==> src/rtl/t_counter_pkg.sv <==
`default_nettype none
// +--------------------------------------------------------------------------+
// | Module   : t_counter_pkg                                                 |
// | Purpose  : Shared definitions for the T-flip-flop counter family:        |
// |            direction encodings and a constant ceil(log2) helper used     |
// |            when checking counter parameters at elaboration.              |
// | Revision : 1.0 - initial release                                         |
// +--------------------------------------------------------------------------+
package t_counter_pkg;

  localparam logic DIR_UP = 1'b1;
  localparam logic DIR_DN = 1'b0;

  // Number of bits needed to hold values 0..value-1.
  function automatic int clog2(input int value);
    int r;
    int v;
    r = 0;
    v = value - 1;
    while (v > 0) begin
      r = r + 1;
      v = v >>> 1;
    end
    return r;
  endfunction

endpackage
`default_nettype wire

==> src/rtl/t_ff_cell.sv <==
`default_nettype none
// +--------------------------------------------------------------------------+
// | Module   : t_ff_cell                                                     |
// | Purpose  : Single T flip-flop with asynchronous active-high reset.       |
// | Ports    : clk   - clock, rising edge                                    |
// |            reset - asynchronous reset, forces q to 0                     |
// |            t     - toggle request, q inverts on the edge when high       |
// |            q     - stored bit                                            |
// | Revision : 1.0 - initial release                                         |
// +--------------------------------------------------------------------------+
module t_ff_cell (
  input  logic clk,
  input  logic reset,
  input  logic t,
  output logic q
);

  always_ff @(posedge clk or posedge reset) begin
    if (reset) begin
      q <= 1'b0;
    end else if (t) begin
      q <= ~q;
    end
  end

endmodule
`default_nettype wire

==> src/rtl/t_mod_counter_param.sv <==
`default_nettype none
// +--------------------------------------------------------------------------+
// | Module   : t_mod_counter_param                                           |
// | Purpose  : Modulo-MODULUS up/down counter built from T flip-flop cells,  |
// |            with enable, synchronous clear/load and cascade outputs.      |
// | Ports    : clk, reset       - clock / async active-high reset            |
// |            en, up_dn        - count enable / direction (1 = up)          |
// |            clr, load        - sync clear / sync load (clr has priority)  |
// |            load_val         - value for load                             |
// |            q                - registered count                           |
// |            tc, carry_out    - terminal count / cascade enable (comb.)    |
// |            wrap, load_err   - 1-cycle pulses after a wrap / bad load     |
// | Revision : 1.0 - initial release                                         |
// +--------------------------------------------------------------------------+
module t_mod_counter_param
  import t_counter_pkg::*;
#(
  parameter int WIDTH   = 4,
  parameter int MODULUS = 10
) (
  input  logic             clk,
  input  logic             reset,
  input  logic             en,
  input  logic             up_dn,
  input  logic             clr,
  input  logic             load,
  input  logic [WIDTH-1:0] load_val,
  output logic [WIDTH-1:0] q,
  output logic             tc,
  output logic             carry_out,
  output logic             wrap,
  output logic             load_err
);

  localparam logic [WIDTH-1:0] c_max = WIDTH'(MODULUS - 1);

  logic [WIDTH-1:0] count_q;
  logic [WIDTH-1:0] count_d;
  logic [WIDTH-1:0] toggle;
  logic             wrap_q;
  logic             wrap_d;
  logic             load_err_q;
  logic             load_err_d;
  logic             q_oor;      // count above c_max (only via X/forced state)
  logic             lv_oor;     // load_val above c_max
  logic             at_max;
  logic             at_zero;

  generate
    if (WIDTH < 1 || WIDTH > 16) begin : g_bad_width
      $error("t_mod_counter_param: WIDTH %0d outside 1..16", WIDTH);
    end
    if (MODULUS < 2 || clog2(MODULUS) > WIDTH) begin : g_bad_modulus
      $error("t_mod_counter_param: MODULUS %0d outside 2..2**WIDTH", MODULUS);
    end

    // A full binary modulus leaves no unused codes, so neither the count nor
    // a load value can ever be out of range.
    if (MODULUS == (1 << WIDTH)) begin : g_full_range
      assign q_oor  = 1'b0;
      assign lv_oor = 1'b0;
    end else begin : g_part_range
      assign q_oor  = (count_q > c_max);
      assign lv_oor = (load_val > c_max);
    end
  endgenerate

  assign at_max  = (count_q == c_max);
  assign at_zero = (count_q == '0);

  // Next-count mux: clr > load > en > hold.
  always_comb begin
    count_d    = count_q;
    wrap_d     = 1'b0;
    load_err_d = 1'b0;
    if (clr) begin
      count_d = '0;
    end else if (load) begin
      if (lv_oor) begin
        count_d    = c_max;
        load_err_d = 1'b1;
      end else begin
        count_d = load_val;
      end
    end else if (en) begin
      if (up_dn == DIR_UP) begin
        if (at_max || q_oor) begin
          count_d = '0;
          wrap_d  = 1'b1;
        end else begin
          count_d = count_q + WIDTH'(1);
        end
      end else begin
        if (at_zero || q_oor) begin
          count_d = c_max;
          wrap_d  = 1'b1;
        end else begin
          count_d = count_q - WIDTH'(1);
        end
      end
    end
  end

  // Each cell toggles exactly where the next count differs from the current.
  assign toggle = count_q ^ count_d;

  generate
    for (genvar i = 0; i < WIDTH; i++) begin : g_bit
      t_ff_cell u_cell (
        .clk   (clk),
        .reset (reset),
        .t     (toggle[i]),
        .q     (count_q[i])
      );
    end
  endgenerate

  always_ff @(posedge clk or posedge reset) begin
    if (reset) begin
      wrap_q     <= 1'b0;
      load_err_q <= 1'b0;
    end else begin
      wrap_q     <= wrap_d;
      load_err_q <= load_err_d;
    end
  end

  assign q         = count_q;
  assign tc        = (up_dn == DIR_UP) ? at_max : at_zero;
  assign carry_out = en & tc & ~clr & ~load;
  assign wrap      = wrap_q;
  assign load_err  = load_err_q;

endmodule
`default_nettype wire

==> config.mk <==
export PLATFORM = asap7
export DESIGN_NAME = t_mod_counter_param
export DESIGN_NICKNAME = d
export VERILOG_FILES = /design/src/rtl/t_counter_pkg.sv /design/src/rtl/t_ff_cell.sv /design/src/rtl/t_mod_counter_param.sv
export SDC_FILE = /design/constraint.sdc
export NUM_CORES = 1
export LEC_CHECK = 0
export ABC_CLOCK_PERIOD_IN_PS = 150
export BUFFER_PORTS_ARGS = -buffer_cell BUFx2_ASAP7_75t_R
export CORE_ASPECT_RATIO = 1.5
export CORE_UTILIZATION = 25
export CORNER = BC
export DETAILED_ROUTE_END_ITERATION = 16
export PLACE_DENSITY = 0.43
export SYNTH_ARGS = -nofsm -noshare
export SYNTH_HDL_FRONTEND = slang
export SYNTH_SLANG_ARGS = --single-unit
==> constraint.sdc <==
# times in ps, capacitances in fF
create_clock -name clk -period 150 [get_ports clk]
set_clock_uncertainty 5 [all_clocks]
set_input_delay 0 -clock clk [delete_from_list [all_inputs] [get_ports clk]]
set_output_delay 0 -clock clk [all_outputs]
set_load 2 [all_outputs]
Word-level counts from Yosys, hierarchy flattened:

Index checks and enable logic that the tools add are counted.
W data, S select, Z words.

* register bits after elaboration: 6
* input port bits: 10
* word-level logic and storage cells: 41

* add/subtract/negate cells: 2
* magnitude comparators: 2
* eq/ne operators: 1
* multiplexer cells: 17
* bitwise gates (word level): 10
* reductions and logical operators: 3

Operators with widths (number)
* $mux W4: 7
* $mux W1: 10
* $gt A4 B4 Y1 const B: 2
* $not A1 Y1: 6
* $add A4 B1 Y4 const B: 1
* $eq A4 B4 Y1 const B: 1
* $logic_not A4 Y1: 1
* $sub A4 B1 Y4 const B: 1
* $xor A4 B4 Y4: 1
* $and A1 B1 Y1: 3
* $logic_or A1 B1 Y1: 2

Longest topological paths before layout:

Gate-level depths: netlist (run 1).

* depth in word-level cells: 8
* mapped depth: 6
* depth with buffers taken out: 5

Modules after synthesis:

A second synthesis (run 1) with hierarchy kept.

* cells, all modules: 101
* area total of the unflattened synthesis: 10.979 um2

Modules (own cells, without submodules)
* t_mod_counter_param: times used 1, cells each 81, area an instance 8.238 um2, sequential area each 0.758 um2
* t_ff_cell: times used 4, cells each 5, area an instance 0.685 um2, sequential area each 0.379 um2

Worst setup path after synthesis (run 1):

No wires, ideal clock.

* path type: flip-flop to flip-flop
* start: register g_bit[2].u_cell.q
* end: register g_bit[3].u_cell.q
* setup time: 14.9 ps
* arrival: 138.7 ps
* data required time: 130.1 ps
* path slack: -8.6 ps
* cell stages (with the launch flop): 6
* path buffers: 0
* clock period less this slack: 158.6 ps
* cells stage by stage: DFFASRHQNx1 -> INVx2 -> AND4x1 -> AO21x1 -> AO221x1 -> AO32x1

* longest elaborated chain between the ends: 8

Ends and longest elaborated chain
* start: declaration: line t_ff_cell.sv:15 `output logic q`
* start signal: assignment: line t_ff_cell.sv:22 `q <= ~q;`
* $gt A4 B4 Y1, or another cell as far along: line t_mod_counter_param.sv:63 `assign q_oor = (count_q > c_max);`
* $logic_or A1 B1 Y1 (on tied branches): line t_mod_counter_param.sv:94, t_mod_counter_param.sv:87
* $mux W4 (on tied branches): line t_mod_counter_param.sv:94, t_mod_counter_param.sv:87
* $mux W4 (*): line t_mod_counter_param.sv:86 `if (up_dn == DIR_UP) begin`
* $mux W4 (*): line t_mod_counter_param.sv:85 `end else if (en) begin`
* $mux W4 (*): line t_mod_counter_param.sv:78 `end else if (load) begin`
* $mux W4 (*): line t_mod_counter_param.sv:76 `if (clr) begin`
* $xor A4 B4 Y4 (*): line t_mod_counter_param.sv:105 `assign toggle = count_q ^ count_d;`
* end signal: assignment: line t_ff_cell.sv:22
* end: declaration: line t_ff_cell.sv:15

Every way passes the cells marked *; elsewhere a longest branch is shown, timed or not.
A chain may end at the register's enable or synchronous reset.

Final worst setup path (run 1):

* start: register g_bit[3].u_cell.q
* end: output port carry_out

* longest elaborated chain between the ends: 5

Ends and longest elaborated chain
* $eq A4 B4 Y1 / $logic_not A4 Y1 (equally long branches): line t_mod_counter_param.sv:68, t_mod_counter_param.sv:69
* $mux W1 (*): line t_mod_counter_param.sv:129 `assign tc = (up_dn == DIR_UP) ? at_max : at_zero;`
* $and A1 B1 Y1 (*) (3 in series): line t_mod_counter_param.sv:130 `assign carry_out = en & tc & ~clr & ~load;`
* end: declaration: line t_mod_counter_param.sv:30 `output logic carry_out,`

Marks and branches as above.

==> results of run 1 <==
==> final cells by class <==
class / instances / area [um^2]
tie cells: 6 / 0.2624
well taps: 50 / 1.458
repair buffers: 46 / 3.980
multi-input cells: 41 / 4.228
flip-flops and latches: 6 / 2.274
fillers: 180 / 18.18
inverters: 12 / 0.7436
clock buffers: 3 / 0.2187
==> power by group through the flow <==
stage	clock network, mW	logic [mW]	registers, mW
2_1_floorplan	0	0.0657	0.0476
3_3_place_gp	0	0.0808	0.0474
3_5_place_dp	0	0.0807	0.0474
4_1_cts	0.0484	0.0991	0.0467
5_1_grt	0.0504	0.108	0.0469
6_report	0.0477	0.104	0.0467
==> what timing repair did <==
action,in CTS,in global routing
endpoints found under the hold margin,12,0
endpoints found under the setup margin,6,7
setup buffers,5,3
pin swaps,1,4
hold buffers,14,0
gates resized for setup,6,1
gates cloned,0,0
==> cells in the final DEF, fill, tap and decap left out, drive strengths merged, types with 2 or more instances in the layout <==
cell / netlist / routed
OA21: 5 / 5
DFFASRHQN: 6 / 6
XOR2: 2 / 2
OR3: 5 / 5
NAND2: 3 / 3
BUF: 9 / 49
AO32: 2 / 2
OA211: 4 / 4
AND4: 4 / 4
AND3: 7 / 7
INV: 12 / 12
AO21: 4 / 4
TIEHI: 1 / 6
==> metrics by stage <==
stage | total power, mW | TNS (ps) | setup WS [ps] | hold WS (ps)
2_1_floorplan | 0.1134 | -10.51 | -7.388 | -7.382
3_3_place_gp | 0.1282 | -16.75 | -6.633 | 3.539
3_5_place_dp | 0.1280 | -16.65 | -6.413 | 3.524
4_1_cts | 0.1942 | -96.90 | -18.53 | 2.361
5_1_grt | 0.2051 | -124.0 | -22.70 | 4.794
6_report | 0.1979 | -97.60 | -18.25 | 3.176
==> cells in the mapped netlist, types with 2 or more instances <==
cell,count,area [um^2]
AND3x1,7,0.6124
AND4x1,4,0.4082
AO21x1,4,0.3499
AO32x1,2,0.2333
BUFx2,4,0.2916
BUFx6f,4,0.5832
DFFASRHQNx1,6,2.274
INVx1,7,0.3062
INVx3,2,0.1458
NAND2x1,3,0.2624
OA211x2,4,0.4666
OA21x2,5,0.5103
OR3x1,5,0.4374
==> critical path: stages, from the launching register on <==
cell and delay (ps):
DFFASRHQNx1 41, BUFx6f 18, INVx4 7, AND3x1 17, OA211x2 20, AND3x1 18, BUFx3 14
==> state kept, by name (all words and copies together), names as in the netlist <==
name / flops
wrap: 1
g_bit.u_cell.q: 4
load_err: 1
==> worst min path at each step <==
| stage | start | endpoint |
|---|---|---|
| after floorplan | reset | g_bit[0].u_cell.q$_DFFE_PP0P_ |
| after global placement | reset | g_bit[0].u_cell.q$_DFFE_PP0P_ |
| after detailed placement | reset | g_bit[0].u_cell.q$_DFFE_PP0P_ |
| after CTS | load | g_bit[3].u_cell.q$_DFFE_PP0P_ |
| after global routing | load | g_bit[3].u_cell.q$_DFFE_PP0P_ |
| final | load | g_bit[3].u_cell.q$_DFFE_PP0P_ |
==> logic make-up after synthesis <==
| group | count (synthesis) | synth area share, % |
|---|---|---|
| and+or+nand+nor | 21 | 23.40 |
| buffers and inverters | 21 | 20.39 |
| xor gates and xnor gates | 2 | 4.078 |
| AOI/OAI and AO/OA | 18 | 23.94 |
| DFF | 6 | 27.66 |
| other | 1 | 0.5319 |
==> layer usage <==
metal	up-vias	global-route usage, %
M1	319	-
M2	405	7.415
M3	30	9.921
M4	15	0.9386
M5	0	2.349
M6	0	0
M7	-	0
==> results, run 1 <==
- The power per unit of standard cell area is 15030 mW/mm^2.
- The wire length per cell after detailed routing is 1.171 um.
- The floorplan step set the die width to 6.682 um.
- The number of clock buffers inserted by TritonCTS is 3.
- The maximum number of pins on one net before global-route repair is 10.
- The clock tree from TritonCTS is built.
- The first detailed-routing pass took 3 iterations.
- The initialized floorplan defines 25 standard-cell rows.
- The total of max-cap violations is 0.
- Global routing used 4.312% of the available tracks across all layers.
- The fraction of final layout cells sized beyond drive strength 1 is 57.02%.
- The endpoint identified for the worst register-to-register timing path is g_bit[1].u_cell.q$_DFFE_PP0P_.
- The portion of total power attributed to combinational logic is 52.3%.
- The class of the most critical hold timing path is in2reg.
- The run finished, with violations left.
- The internal power is roughly 130 uW.
- The top routing layer in use is M5.
- The flip-flop cell with the highest count after synthesis is DFFASRHQNx1.
- Clock-pin slew was measured on the worst setup and hold paths at ~9.1 ps.
- The post-synthesis register bit count is 6.
- The number of global-route vias before repair is 784.
- Once routing completed, OpenROAD measured the worst setup slack at -18.25 ps.
- The cell depth of the worst hold path is 3.
- The share of total power dissipated in sequential elements is between 20% and 30%.
- In this run, distinct cell masters in the synthesized netlist total 25.
- For this run, the post-layout net count is about 130.
- CTS built an H-tree with a depth of 1.
- The M3 wire length is 108 um.
- The final critical delay including setup and external delays is 168.3 ps.
- The final hold violation count is 0.
- The average instance area after synthesis is 0.1192 um^2.
- The via-per-instance ratio is 4.689.
- For this run, the number of Yosys warnings is 1.
- The arrival time at the worst endpoint is 163 ps.
- The checks that failed: negative setup slack.
- The number of instances in the synthesized netlist is 69.
- The first-pass GRT wire length is 328 um.
- Counting along the longest clock path gives a buffer depth of 2.
- STA classifies the critical path startpoint as a flop.
- The leakage component of the power is 7.578 nW.
- The mapped netlist covers 8.223 um^2.
- The biggest fanout along the worst timing path is 5.
- STA classifies the critical path endpoint as an output pin.
- The cell chosen for the clock root is BUFx2.
- The final-report max-slew violation count is 0.
- The period utilization is 112.2%.
- Setup violations remaining at the end of the flow were counted as 7.
- The worst vdd rail ir drop is between 3 and 4 mV.
- The routed layout has 769 vias.
- The kind of critical path is reg2out.
- The final weighted congestion of routability-driven global placement is 0.4812.
- The highest achievable clock rate is 5943 MHz.
- The most critical setup path has its endpoint at carry_out.
- The count of nets left with antenna violations once routing finished came out at 0.
- The number of antenna repair diodes is 0.
- Measured against its own limit, the worst slew margin works out to between 80% and 90%.
- The die extent in y is approximately 9.0 um.
- At the pin with the least slew margin, the transition time is 38.34 ps.
- The total congestion overflow after global routing is 0.
- Of all flip-flops after synthesis, the portion carrying an async set or reset was 100.0%.
- Of the total power, the share spent switching nets is 34.67%.
- The post-DP HPWL is 154.3 um.
- The DRC violation total after the first TritonRoute iteration is 11.
- The launch instance of the worst register-to-register path is g_bit[0].u_cell.q$_DFFE_PP0P_.
- The core region is between 30 and 40 um^2.
- The number of remaining DRC errors is 0.
- 18 I/O pins were placed.
- The timing startpoint of the critical path is g_bit[3].u_cell.q$_DFFE_PP0P_.
- The finished cells cover around 13 um^2.
- The clock network fraction of total power is 24.1%.
- The end-of-flow core utilization is 42.00%.
- The wire length after detailed routing is 192 um.
- The placed instance area is 10.99 um^2.
- Setup repair after global routing could not meet its margin everywhere.
- For this design the total switching power over the nets is 68.62 uW.
- The total die area is 60.29 um^2.
- During placement, the flow inserted port buffers numbering 17.
- The register area share after synthesis is 27.66%.
- At the worst endpoint, the required time is 145 ps.
- For this run, the number of standard cells in the final layout without fillers is roughly 160.
- For this configuration, the core starts out at a cell density of a little over a quarter.
- The total clock sinks is 6.
- In the detailed route, the total length drawn on M4 is ~11 um.
- The detailed router put a total of 58 um of wire on M2.
- In this run the register-to-register setup slack is -18 ps.
- Once placement completed, the tool counted placed cells totaling 139.
- The count of cells along the worst register-to-register path is 7.
- The clock insertion delay at the later pin of the skew report is 26 ps.
- The area growth from synthesis to layout is 60.11%.
(Power assumes the default switching activity.)
==> inputs of run 2 (changes only) <==
GPL_TIMING_DRIVEN = 0   (was not set)
==> run 2 against run 1 <==
  * The run still ends with negative setup slack unresolved
  * Core utilization is 1.5 points higher
  * Clock-buffer cell count stayed put
  * Final area is 3.5% higher
  * Sequential power hardly changed
  * Power is 3.0% higher
  * Worst setup slack better by 0.79 ps
  * Fmax is 0.47% higher
  * Final cell count is 1.8% higher
  * Clock power is 3% lower
  * Combinational power is 6% higher
  * Global-route usage is 0.076 points higher
  * Non-clock buffer count is 3 higher
==> results, run 2 (same netlist as run 1, synthesis figures left out) <==
- The cell chosen for the clock root is BUFx2.
- The worst setup path is captured at a flop.
- Combinational logic burns 54.2% of the power.
- The number of vias after detailed routing is 774.
- The detailed-router iteration count before antenna repair is 3.
- In this run the worst hold path is classified as in2reg.
- The highest achievable clock rate is approximately 6000 MHz.
- After detailed routing, the M4 layer carries 12 um of wire.
- In this run the worst path has a maximum fanout of 5.
- CTS built an H-tree with a depth of 1.
- The minimum setup slack among reg-to-reg paths is -17 ps.
- The switching share of total power is 33.78%.
- The remaining antenna violation count is 0.
- The total clock sinks is 6.
- The pin slew with the least headroom to its limit is roughly 42 ps.
- The routed design could run at a clock period as short as 167.5 ps.
- The total of max-cap violations is 0.
- The clock tree from TritonCTS is built.
- The final cell count without fillers is 167.
- Cell internal power was estimated by the tool at 134.9 uW.
- The placement row count is 25.
- The power per unit of standard cell area is 14950 mW/mm^2.
- The fraction of final layout cells sized beyond drive strength 1 is slightly below 60%.
- The initial standard-cell utilization of the core is 26.23%.
- The gate family responsible for the most delay along the worst path is flip-flops.
- Setup violations remaining at the end of the flow were counted as 7.
- After layout, the worst setup slack is -17.46 ps.
- The number of global-route vias before repair is between 800 and 900.
- The top cell types in the final layout, fill and taps aside, are BUFx2, BUFx6f, BUFx3, INVx1, AND3x1.
- Data on the critical path is required at its endpoint by around 160 ps.
- Summed over all layers, the global routing overflow is 0.
- The run finished, with violations left.
- The arrival time at the worst endpoint is about 180 ps.
- Entering global routing, the biggest net connects 10 pins.
- The cell count after placement is 140.
- The global-route total usage across every layer is 4.388%.
- The final reports fail on negative setup slack.
- The most common library cell in the layout ignoring fill and taps is BUFx2.
- In this run the standard cell core region covers ~31 um^2.
- The logic depth of the worst setup path including buffers is 6.
- Once layout is complete, the utilization of the core stands at 43.49%.
- The worst pin sits at a relative slew slack of 86.79%.
- Counting along the longest clock path gives a buffer depth of 2.
- The termination of the worst setup path is g_bit[3].u_cell.q$_DFFE_PP0P_.
- The via-per-instance ratio is between 4 and 5.
- The highest cell delay on the worst timing path is 42 ps.
- The total die area is 60.29 um^2.
- The final weighted congestion of routability-driven global placement is 0.4800.
- The analysis attributes to cell leakage a power of 8.000 nW.
- The repair_antennas step left the layout with diodes totalling 0.
- Detailed routing placed a total of 107 um of wire on M3.
- Setup repair after global routing could not meet its margin everywhere.
- The cell at the slowest stage of the critical path is DFFASRHQNx1.
- The signal on the critical path passes through BUFx6f > BUFx6f > XOR2x2 > AND3x1 > AO221x1 > AO32x1.
- The part of the total power dissipated in sequential elements is 23.0%.
- The cell that appears most often on the critical path is BUFx6f.
- The first global-routing pass estimated 333 um of wire.
- The relative area change from synthesis to final layout is 65.78%.
- Per report_power, the clock group accounts for about 23% of the total.
- Summed over all layers, the routed wires come to roughly 200 um.
- The register with the most flip-flops in the layout has 4 of them.
- The period utilization is 111.6%.
- The die width is 6.682 um.
- Clock latency on the worst-skew pair, taken at its later pin, is 26 ps.
- The die is 9.023 um tall.
- The final-stage net count is 129.
- After detailed routing, the number of remaining DRC violations is 0.
- The timing startpoint of the critical path is g_bit[3].u_cell.q$_DFFE_PP0P_.
- Dividing the detail-routed wire length by the instance count gives 1.174 um.
- The worst setup path is launched from a flop.
- The post-DP HPWL is approximately 150 um.
- The register with the most flip-flops is g_bit.u_cell.q.
- For this design the total switching power over the nets is 68.84 uW.
- The number of cells on the worst reg-to-reg path is 6.
- The critical path is of the reg2reg type.
- The wire length on M2 is 62 um.
- The number of ports placed on the die boundary is 18.
- The fill cell instance count of the final layout is about 190.
- The capturing point of the worst reg2reg path is g_bit[3].u_cell.q$_DFFE_PP0P_.
- During placement, the flow inserted port buffers numbering 16.
- The final-report max-slew violation count was 0.
- Counting the buffers created by CTS gives 3.
- The final hold violation count is 0.
- The launch instance of the worst register-to-register path is g_bit[3].u_cell.q$_DFFE_PP0P_.
- The clock-pin transition on the worst setup and hold timing paths is between 8 and 9 ps.
- The first routing iteration left 14 violations.
- The critical path buffer and inverter count is 2.
- The worst vdd rail ir drop is 3.952 mV.
-- run 2: cell types whose count changed in the layout (fill, tap and decap cells not counted) --
cell | previous run | this run
BUFx2 | 32 | 33
BUFx3 | 10 | 9
BUFx4f | 1 | 0
BUFx6f | 6 | 10
INVx4 | 1 | 0
INVx5 | 1 | 2
-- run 2: layer usage --
metal / part of all wire (%) / up-vias / track usage (%)
M5: 7.1 / 0 / 2.705
M7: 0 / - / 0
M4: 6.1 / 14 / 0.8664
M6: 0 / 0 / 0
M1: - / 326 / -
M3: 55 / 33 / 9.604
M2: 32 / 401 / 7.946
-- run 2: cell type report --
type                    count  area [um^2]  share of cell area (%)
plain buffers               8       0.8894                   6.524
clock buffers               3       0.2187                   1.604
inverters                  12       0.7582                   5.561
multi-input cells          41        4.228                   31.02
flip-flops and latches      6        2.274                   16.68
well taps                  50        1.458                   10.70
tie cells                   6       0.2624                   1.925
repair buffers             41        3.543                   25.99
-- run 2: per-stage QoR --
step / total power [mW] / hold WS [ps] / setup slack [ps] / instance area, um^2 / setup TNS (ps)
after floorplan: 0.1134 / -7.382 / -7.388 / 8.529 / -10.51
after global placement: 0.1311 / 3.620 / -17.32 / 11.15 / -52.41
after detailed placement: 0.1311 / 3.548 / -15.60 / 11.15 / -49.39
after CTS: 0.2011 / 2.546 / -18.79 / 13.37 / -94.13
after global routing: 0.2131 / 3.645 / -23.73 / 13.63 / -119.9
final: 0.2038 / 3.170 / -17.46 / 13.63 / -89.88
-- run 2: worst min path at each step --
stage	from	to	slack (ps)	cells past startpoint
6_report	load	g_bit[3].u_cell.q$_DFFE_PP0P_	3	3
5_1_grt	load	g_bit[3].u_cell.q$_DFFE_PP0P_	4	3
4_1_cts	load	g_bit[3].u_cell.q$_DFFE_PP0P_	3	3
3_5_place_dp	reset	g_bit[0].u_cell.q$_DFFE_PP0P_	4	2
3_3_place_gp	reset	g_bit[0].u_cell.q$_DFFE_PP0P_	4	2
2_1_floorplan	reset	g_bit[0].u_cell.q$_DFFE_PP0P_	-7	1
-- run 2: timing repair --
item / 4_1_cts / 5_1_grt
pin swaps: 10 / 3
setup buffers: 9 / 2
hold endpoints to repair: 12 / 0
endpoints found under the setup margin: 7 / 8
gates resized for setup: 9 / 3
hold buffers: 14 / 0
cloned: 0 / 0
-- run 2: worst min-delay path, delay by kind of cell --
family          cells  cell delay, ps
compound gates      1              18
buf+inv             2              26
-- run 2: power by group through the flow --
| stage | registers (mW) | logic (mW) | clock network [mW] |
|---|---|---|---|
| 2_1_floorplan | 0.0476 | 0.0657 | 0 |
| 3_3_place_gp | 0.0481 | 0.0830 | 0 |
| 3_5_place_dp | 0.0481 | 0.0830 | 0 |
| 4_1_cts | 0.0470 | 0.106 | 0.0477 |
| 5_1_grt | 0.0471 | 0.115 | 0.0510 |
| 6_report | 0.0469 | 0.110 | 0.0465 |
==> inputs of run 3 (changes only) <==
ABC_AREA = 1   (was not set)
PLACE_DENSITY = 0.42   (was 0.43)
SLEW_MARGIN = 30   (was not set)
==> run 3 against run 2 <==
  * The flow still finishes with violations (negative setup slack)
  * Routed wire length rose by 0.51%
  * Clock power is essentially flat
  * Fmax is 0.40% lower
==> results, run 3 <==
- The proportion of synthesized flip-flops having asynchronous set or reset is 100.0%.
- STA classifies the critical path endpoint as an output pin.
- The global-route M3 utilization is 8.233%.
- The repair_antennas step left the layout with diodes totalling 0.
- After routing the design area is 15.13 um^2.
- Data on the critical path is required at its endpoint by 145 ps.
- The detailed-router iteration count before antenna repair is 1.
- Compared with the post-synthesis result, the final layout area differs by 55.40%.
- In this run the worst setup path terminates at carry_out.
- Max-cap violations in this run came to 0.
- Entering global routing, the biggest net connects 9 pins.
- On the final layout, the worst hold slack is 1.636 ps.
- The kind of critical path is reg2out.
- The number of clock buffers inserted by TritonCTS is 3.
- The post-DP HPWL is 149.9 um.
- The most used flip-flop cell after synthesis is DFFASRHQNx1.
- The die width is 7.096 um.
- g_bit.u_cell.q holds more flip-flops than any other register.
- For this run, global-route usage on M2 was measured as 7.414%.
- The timing startpoint of the critical path is g_bit[3].u_cell.q$_DFFE_PP0P_.
- After detailed routing, the average wire length per cell comes to between 1 and 1.5 um.
- IR analysis of the VDD net gives a maximum drop of 3.230 mV.
- Combinational cells account for 57.0% of the total power.
- The total congestion overflow after global routing is 0.
- Summed over all nets, the switching power comes to between 80 and 90 uW.
- The number of global-route vias before repair was 817.
- Cells with a size suffix above 1 make up a little over half of the layout.
- The number of levels in the clock H-tree is 1.
- Net switching is about 39% of the power.
- In this run the worst hold path is classified as in2reg.
- Cell internal power was estimated by the tool at 132.1 uW.
- The part of the total power dissipated in sequential elements is 21.3%.
- The placed instance area is roughly 13 um^2.
- Ranked by total cell area, the synthesized netlist is headed by DFFASRHQNx1, NAND2x1, OAI21x1.
- The clock insertion delay at the later pin of the skew report is 26 ps.
- The post-synthesis register bit count is 6.
- The first-pass GRT wire length is 335 um.
- Counting every sink on the clock net gives 6.
- The final-stage net count is 146.
- The final hold violation count was 0.
- For this run, global-route usage on M4 was measured as 0.9798%.
- In the routed layout, each cell is associated on average with a via count of 4.195.
- Routability-driven placement finished with a final weighted congestion of 0.4858.
- The pin slew with the least headroom to its limit is 40.45 ps.
- After detailed routing, the total wire length is 197 um.
- The final-report max-slew violation count was 0.
- The arrival time at the worst endpoint is 163 ps.
- The die is 9.644 um tall.
- Synthesis produced a netlist whose cell count is 85.
- The startpoint identified for the worst register-to-register timing path is g_bit[2].u_cell.q$_DFFE_PP0P_.
- The final reports fail on negative setup slack.
- The worst register-to-register path has a setup slack of -18 ps.
- The total die area is 68.43 um^2.
- Across all setup checks in the final design, the least slack found is -18.13 ps.
- Counting cells, the worst reg-to-reg path comes to 8.
- The capturing point of the worst reg2reg path is g_bit[1].u_cell.q$_DFFE_PP0P_.
- The number of distinct standard cells referenced by the synthesized netlist is 22.
- The overall power after layout is about 220 uW.
- The initial standard-cell utilization of the core is around 26%.
- The run finished, with violations left.
- The flip-flop count of the largest register, all copies and words added is 4.
- The cell chosen for the clock root is BUFx2.
- The area fraction of the dominant cell type after synthesis is 23.35%.
- Summed over all instances, the cell type with the most area after synthesis is DFFASRHQNx1.
- TritonCTS built the clock tree.
- In the synthesized netlist, the cells that appear most often are INVx1, NAND2x1, NOR2x1, OAI21x1, DFFASRHQNx1.
- Power spread over the standard cell area amounts to approximately 14000 mW/mm^2.
- The number of remaining DRC errors is 0.
- For this run, the number of Yosys warnings is 1.
- A synthesized cell averages roughly 0.11 um^2.
- In this run the cell area of the synthesized design comes to 9.739 um^2.
- The total core area is 37.97 um^2.
- The register area share after synthesis is roughly a quarter.
- Based on the critical path, the design can be clocked at up to 5948 MHz.
- The count of nets left with antenna violations once routing finished came out at 0.
- The clock network fraction of total power is 21.7%.
- The global-route total usage across every layer is 3.984%.
- The type of element launching the critical path is a flop.
- Setup violations remaining at the end of the flow were counted as 6.
- The clock-pin transition on the worst setup and hold timing paths is 9 ps.
- Setup repair after global routing could not meet its margin everywhere.
- The count of buffers from port buffering is 16.
- The biggest fanout along the worst timing path is 3.
- The leakage component of the power is ~8.8 nW.
- In the layout the commonest cells are BUFx2, BUFx3, INVx1, NAND2x1.
- M3 is the most crowded layer.
- After layout, the worst path uses 112.1% of the clock period.
- The maximum buffer depth of the clock tree is 2.
- After layout, the minimum clock period comes to 168.1 ps.
- The headroom to the max-slew limit is approximately 87%.
- Summing over every cut layer, the via total after detailed routing is 797.
- The number of ports placed on the die boundary is 18.
- Row generation in the floorplan step produced 28 rows.
- The most common library cell in the layout ignoring fill and taps is BUFx2.
- The detailed router finished its first iteration with 0 violations.
- INVx1 is the most common cell in the netlist.
run 3: layout make-up:
cell class | count | area [um^2]
Fill cell | 229 | 22.83
Multi-Input combinational cell | 53 | 5.774
Timing Repair Buffer | 41 | 3.237
Sequential cell | 6 | 2.274
Tap cell | 56 | 1.633
Buffer | 9 | 0.9477
Inverter | 16 | 0.7873
Tie cell | 6 | 0.2624
Clock buffer | 3 | 0.2187
run 3: worst min path at each step:
stage,startpoint,end,slack (ps),cells after the start
after floorplan,reset,g_bit[0].u_cell.q$_DFFE_PP0P_,-7,1
after global placement,reset,load_err$_DFF_PP0_,4,2
after detailed placement,reset,load_err$_DFF_PP0_,4,2
after CTS,load_val[1],g_bit[1].u_cell.q$_DFFE_PP0P_,2,5
after global routing,load_val[3],g_bit[1].u_cell.q$_DFFE_PP0P_,2,4
final,load_val[3],g_bit[3].u_cell.q$_DFFE_PP0P_,2,4
run 3: worst max-delay path: stages (launching register included):
cell and delay, ps:
DFFASRHQNx1 42, BUFx6f 17, NOR2x2 8, AND3x1 19, NAND2x1 10, NAND2x2 12, AND2x2 15, BUFx3 13
run 3: metrics by stage:
step                utilization [%]  worst slack (ps)  setup TNS, ps  std cells
floorplan                         -             2.811              0         90
global placement              33.60            -6.943         -11.94        162
detailed placement            33.60            -7.749         -12.41        162
CTS                           39.21            -19.07         -82.62        188
global route                  39.86            -24.06         -126.6        190
finish                        39.86            -18.13         -87.54        190
run 3: what timing repair did:
item	in CTS	in global routing
setup buffers	11	2
hold endpoints to repair	11	0
resized for setup	2	4
hold buffers	12	0
pin swaps	6	3
setup endpoints to repair	5	8
run 3: cell families (layout without fill, tap and decap cells):
logic type                after synthesis  after routing  synth area share, %
other                                   1              6               0.4491
AOI/OAI and AO/OA                      19             19                21.11
DFF                                     6              6                23.35
buffers and inverters                  25             69                17.51
xor gates and xnor gates                2              2                3.293
and+or+nand+nor                        32             32                34.28
run 3: power by group through the flow:
stage          clock network (mW)  logic (mW)  registers [mW]
2_1_floorplan                   0      0.0801          0.0466
3_3_place_gp                    0      0.0997          0.0467
3_5_place_dp                    0      0.0997          0.0467
4_1_cts                    0.0477       0.121          0.0460
5_1_grt                    0.0501       0.129          0.0461
6_report                   0.0468       0.123          0.0460
run 3: per-layer routing:
metal | part of all wire, % | wire length (um) | vias to the layer above
M5 | 7.1 | 14 | 0
M7 | 0 | 0 | -
M2 | 36 | 70 | 411
M1 | - | - | 349
M6 | 0 | 0 | 0
M3 | 53 | 104 | 23
M4 | 3.6 | 7 | 14
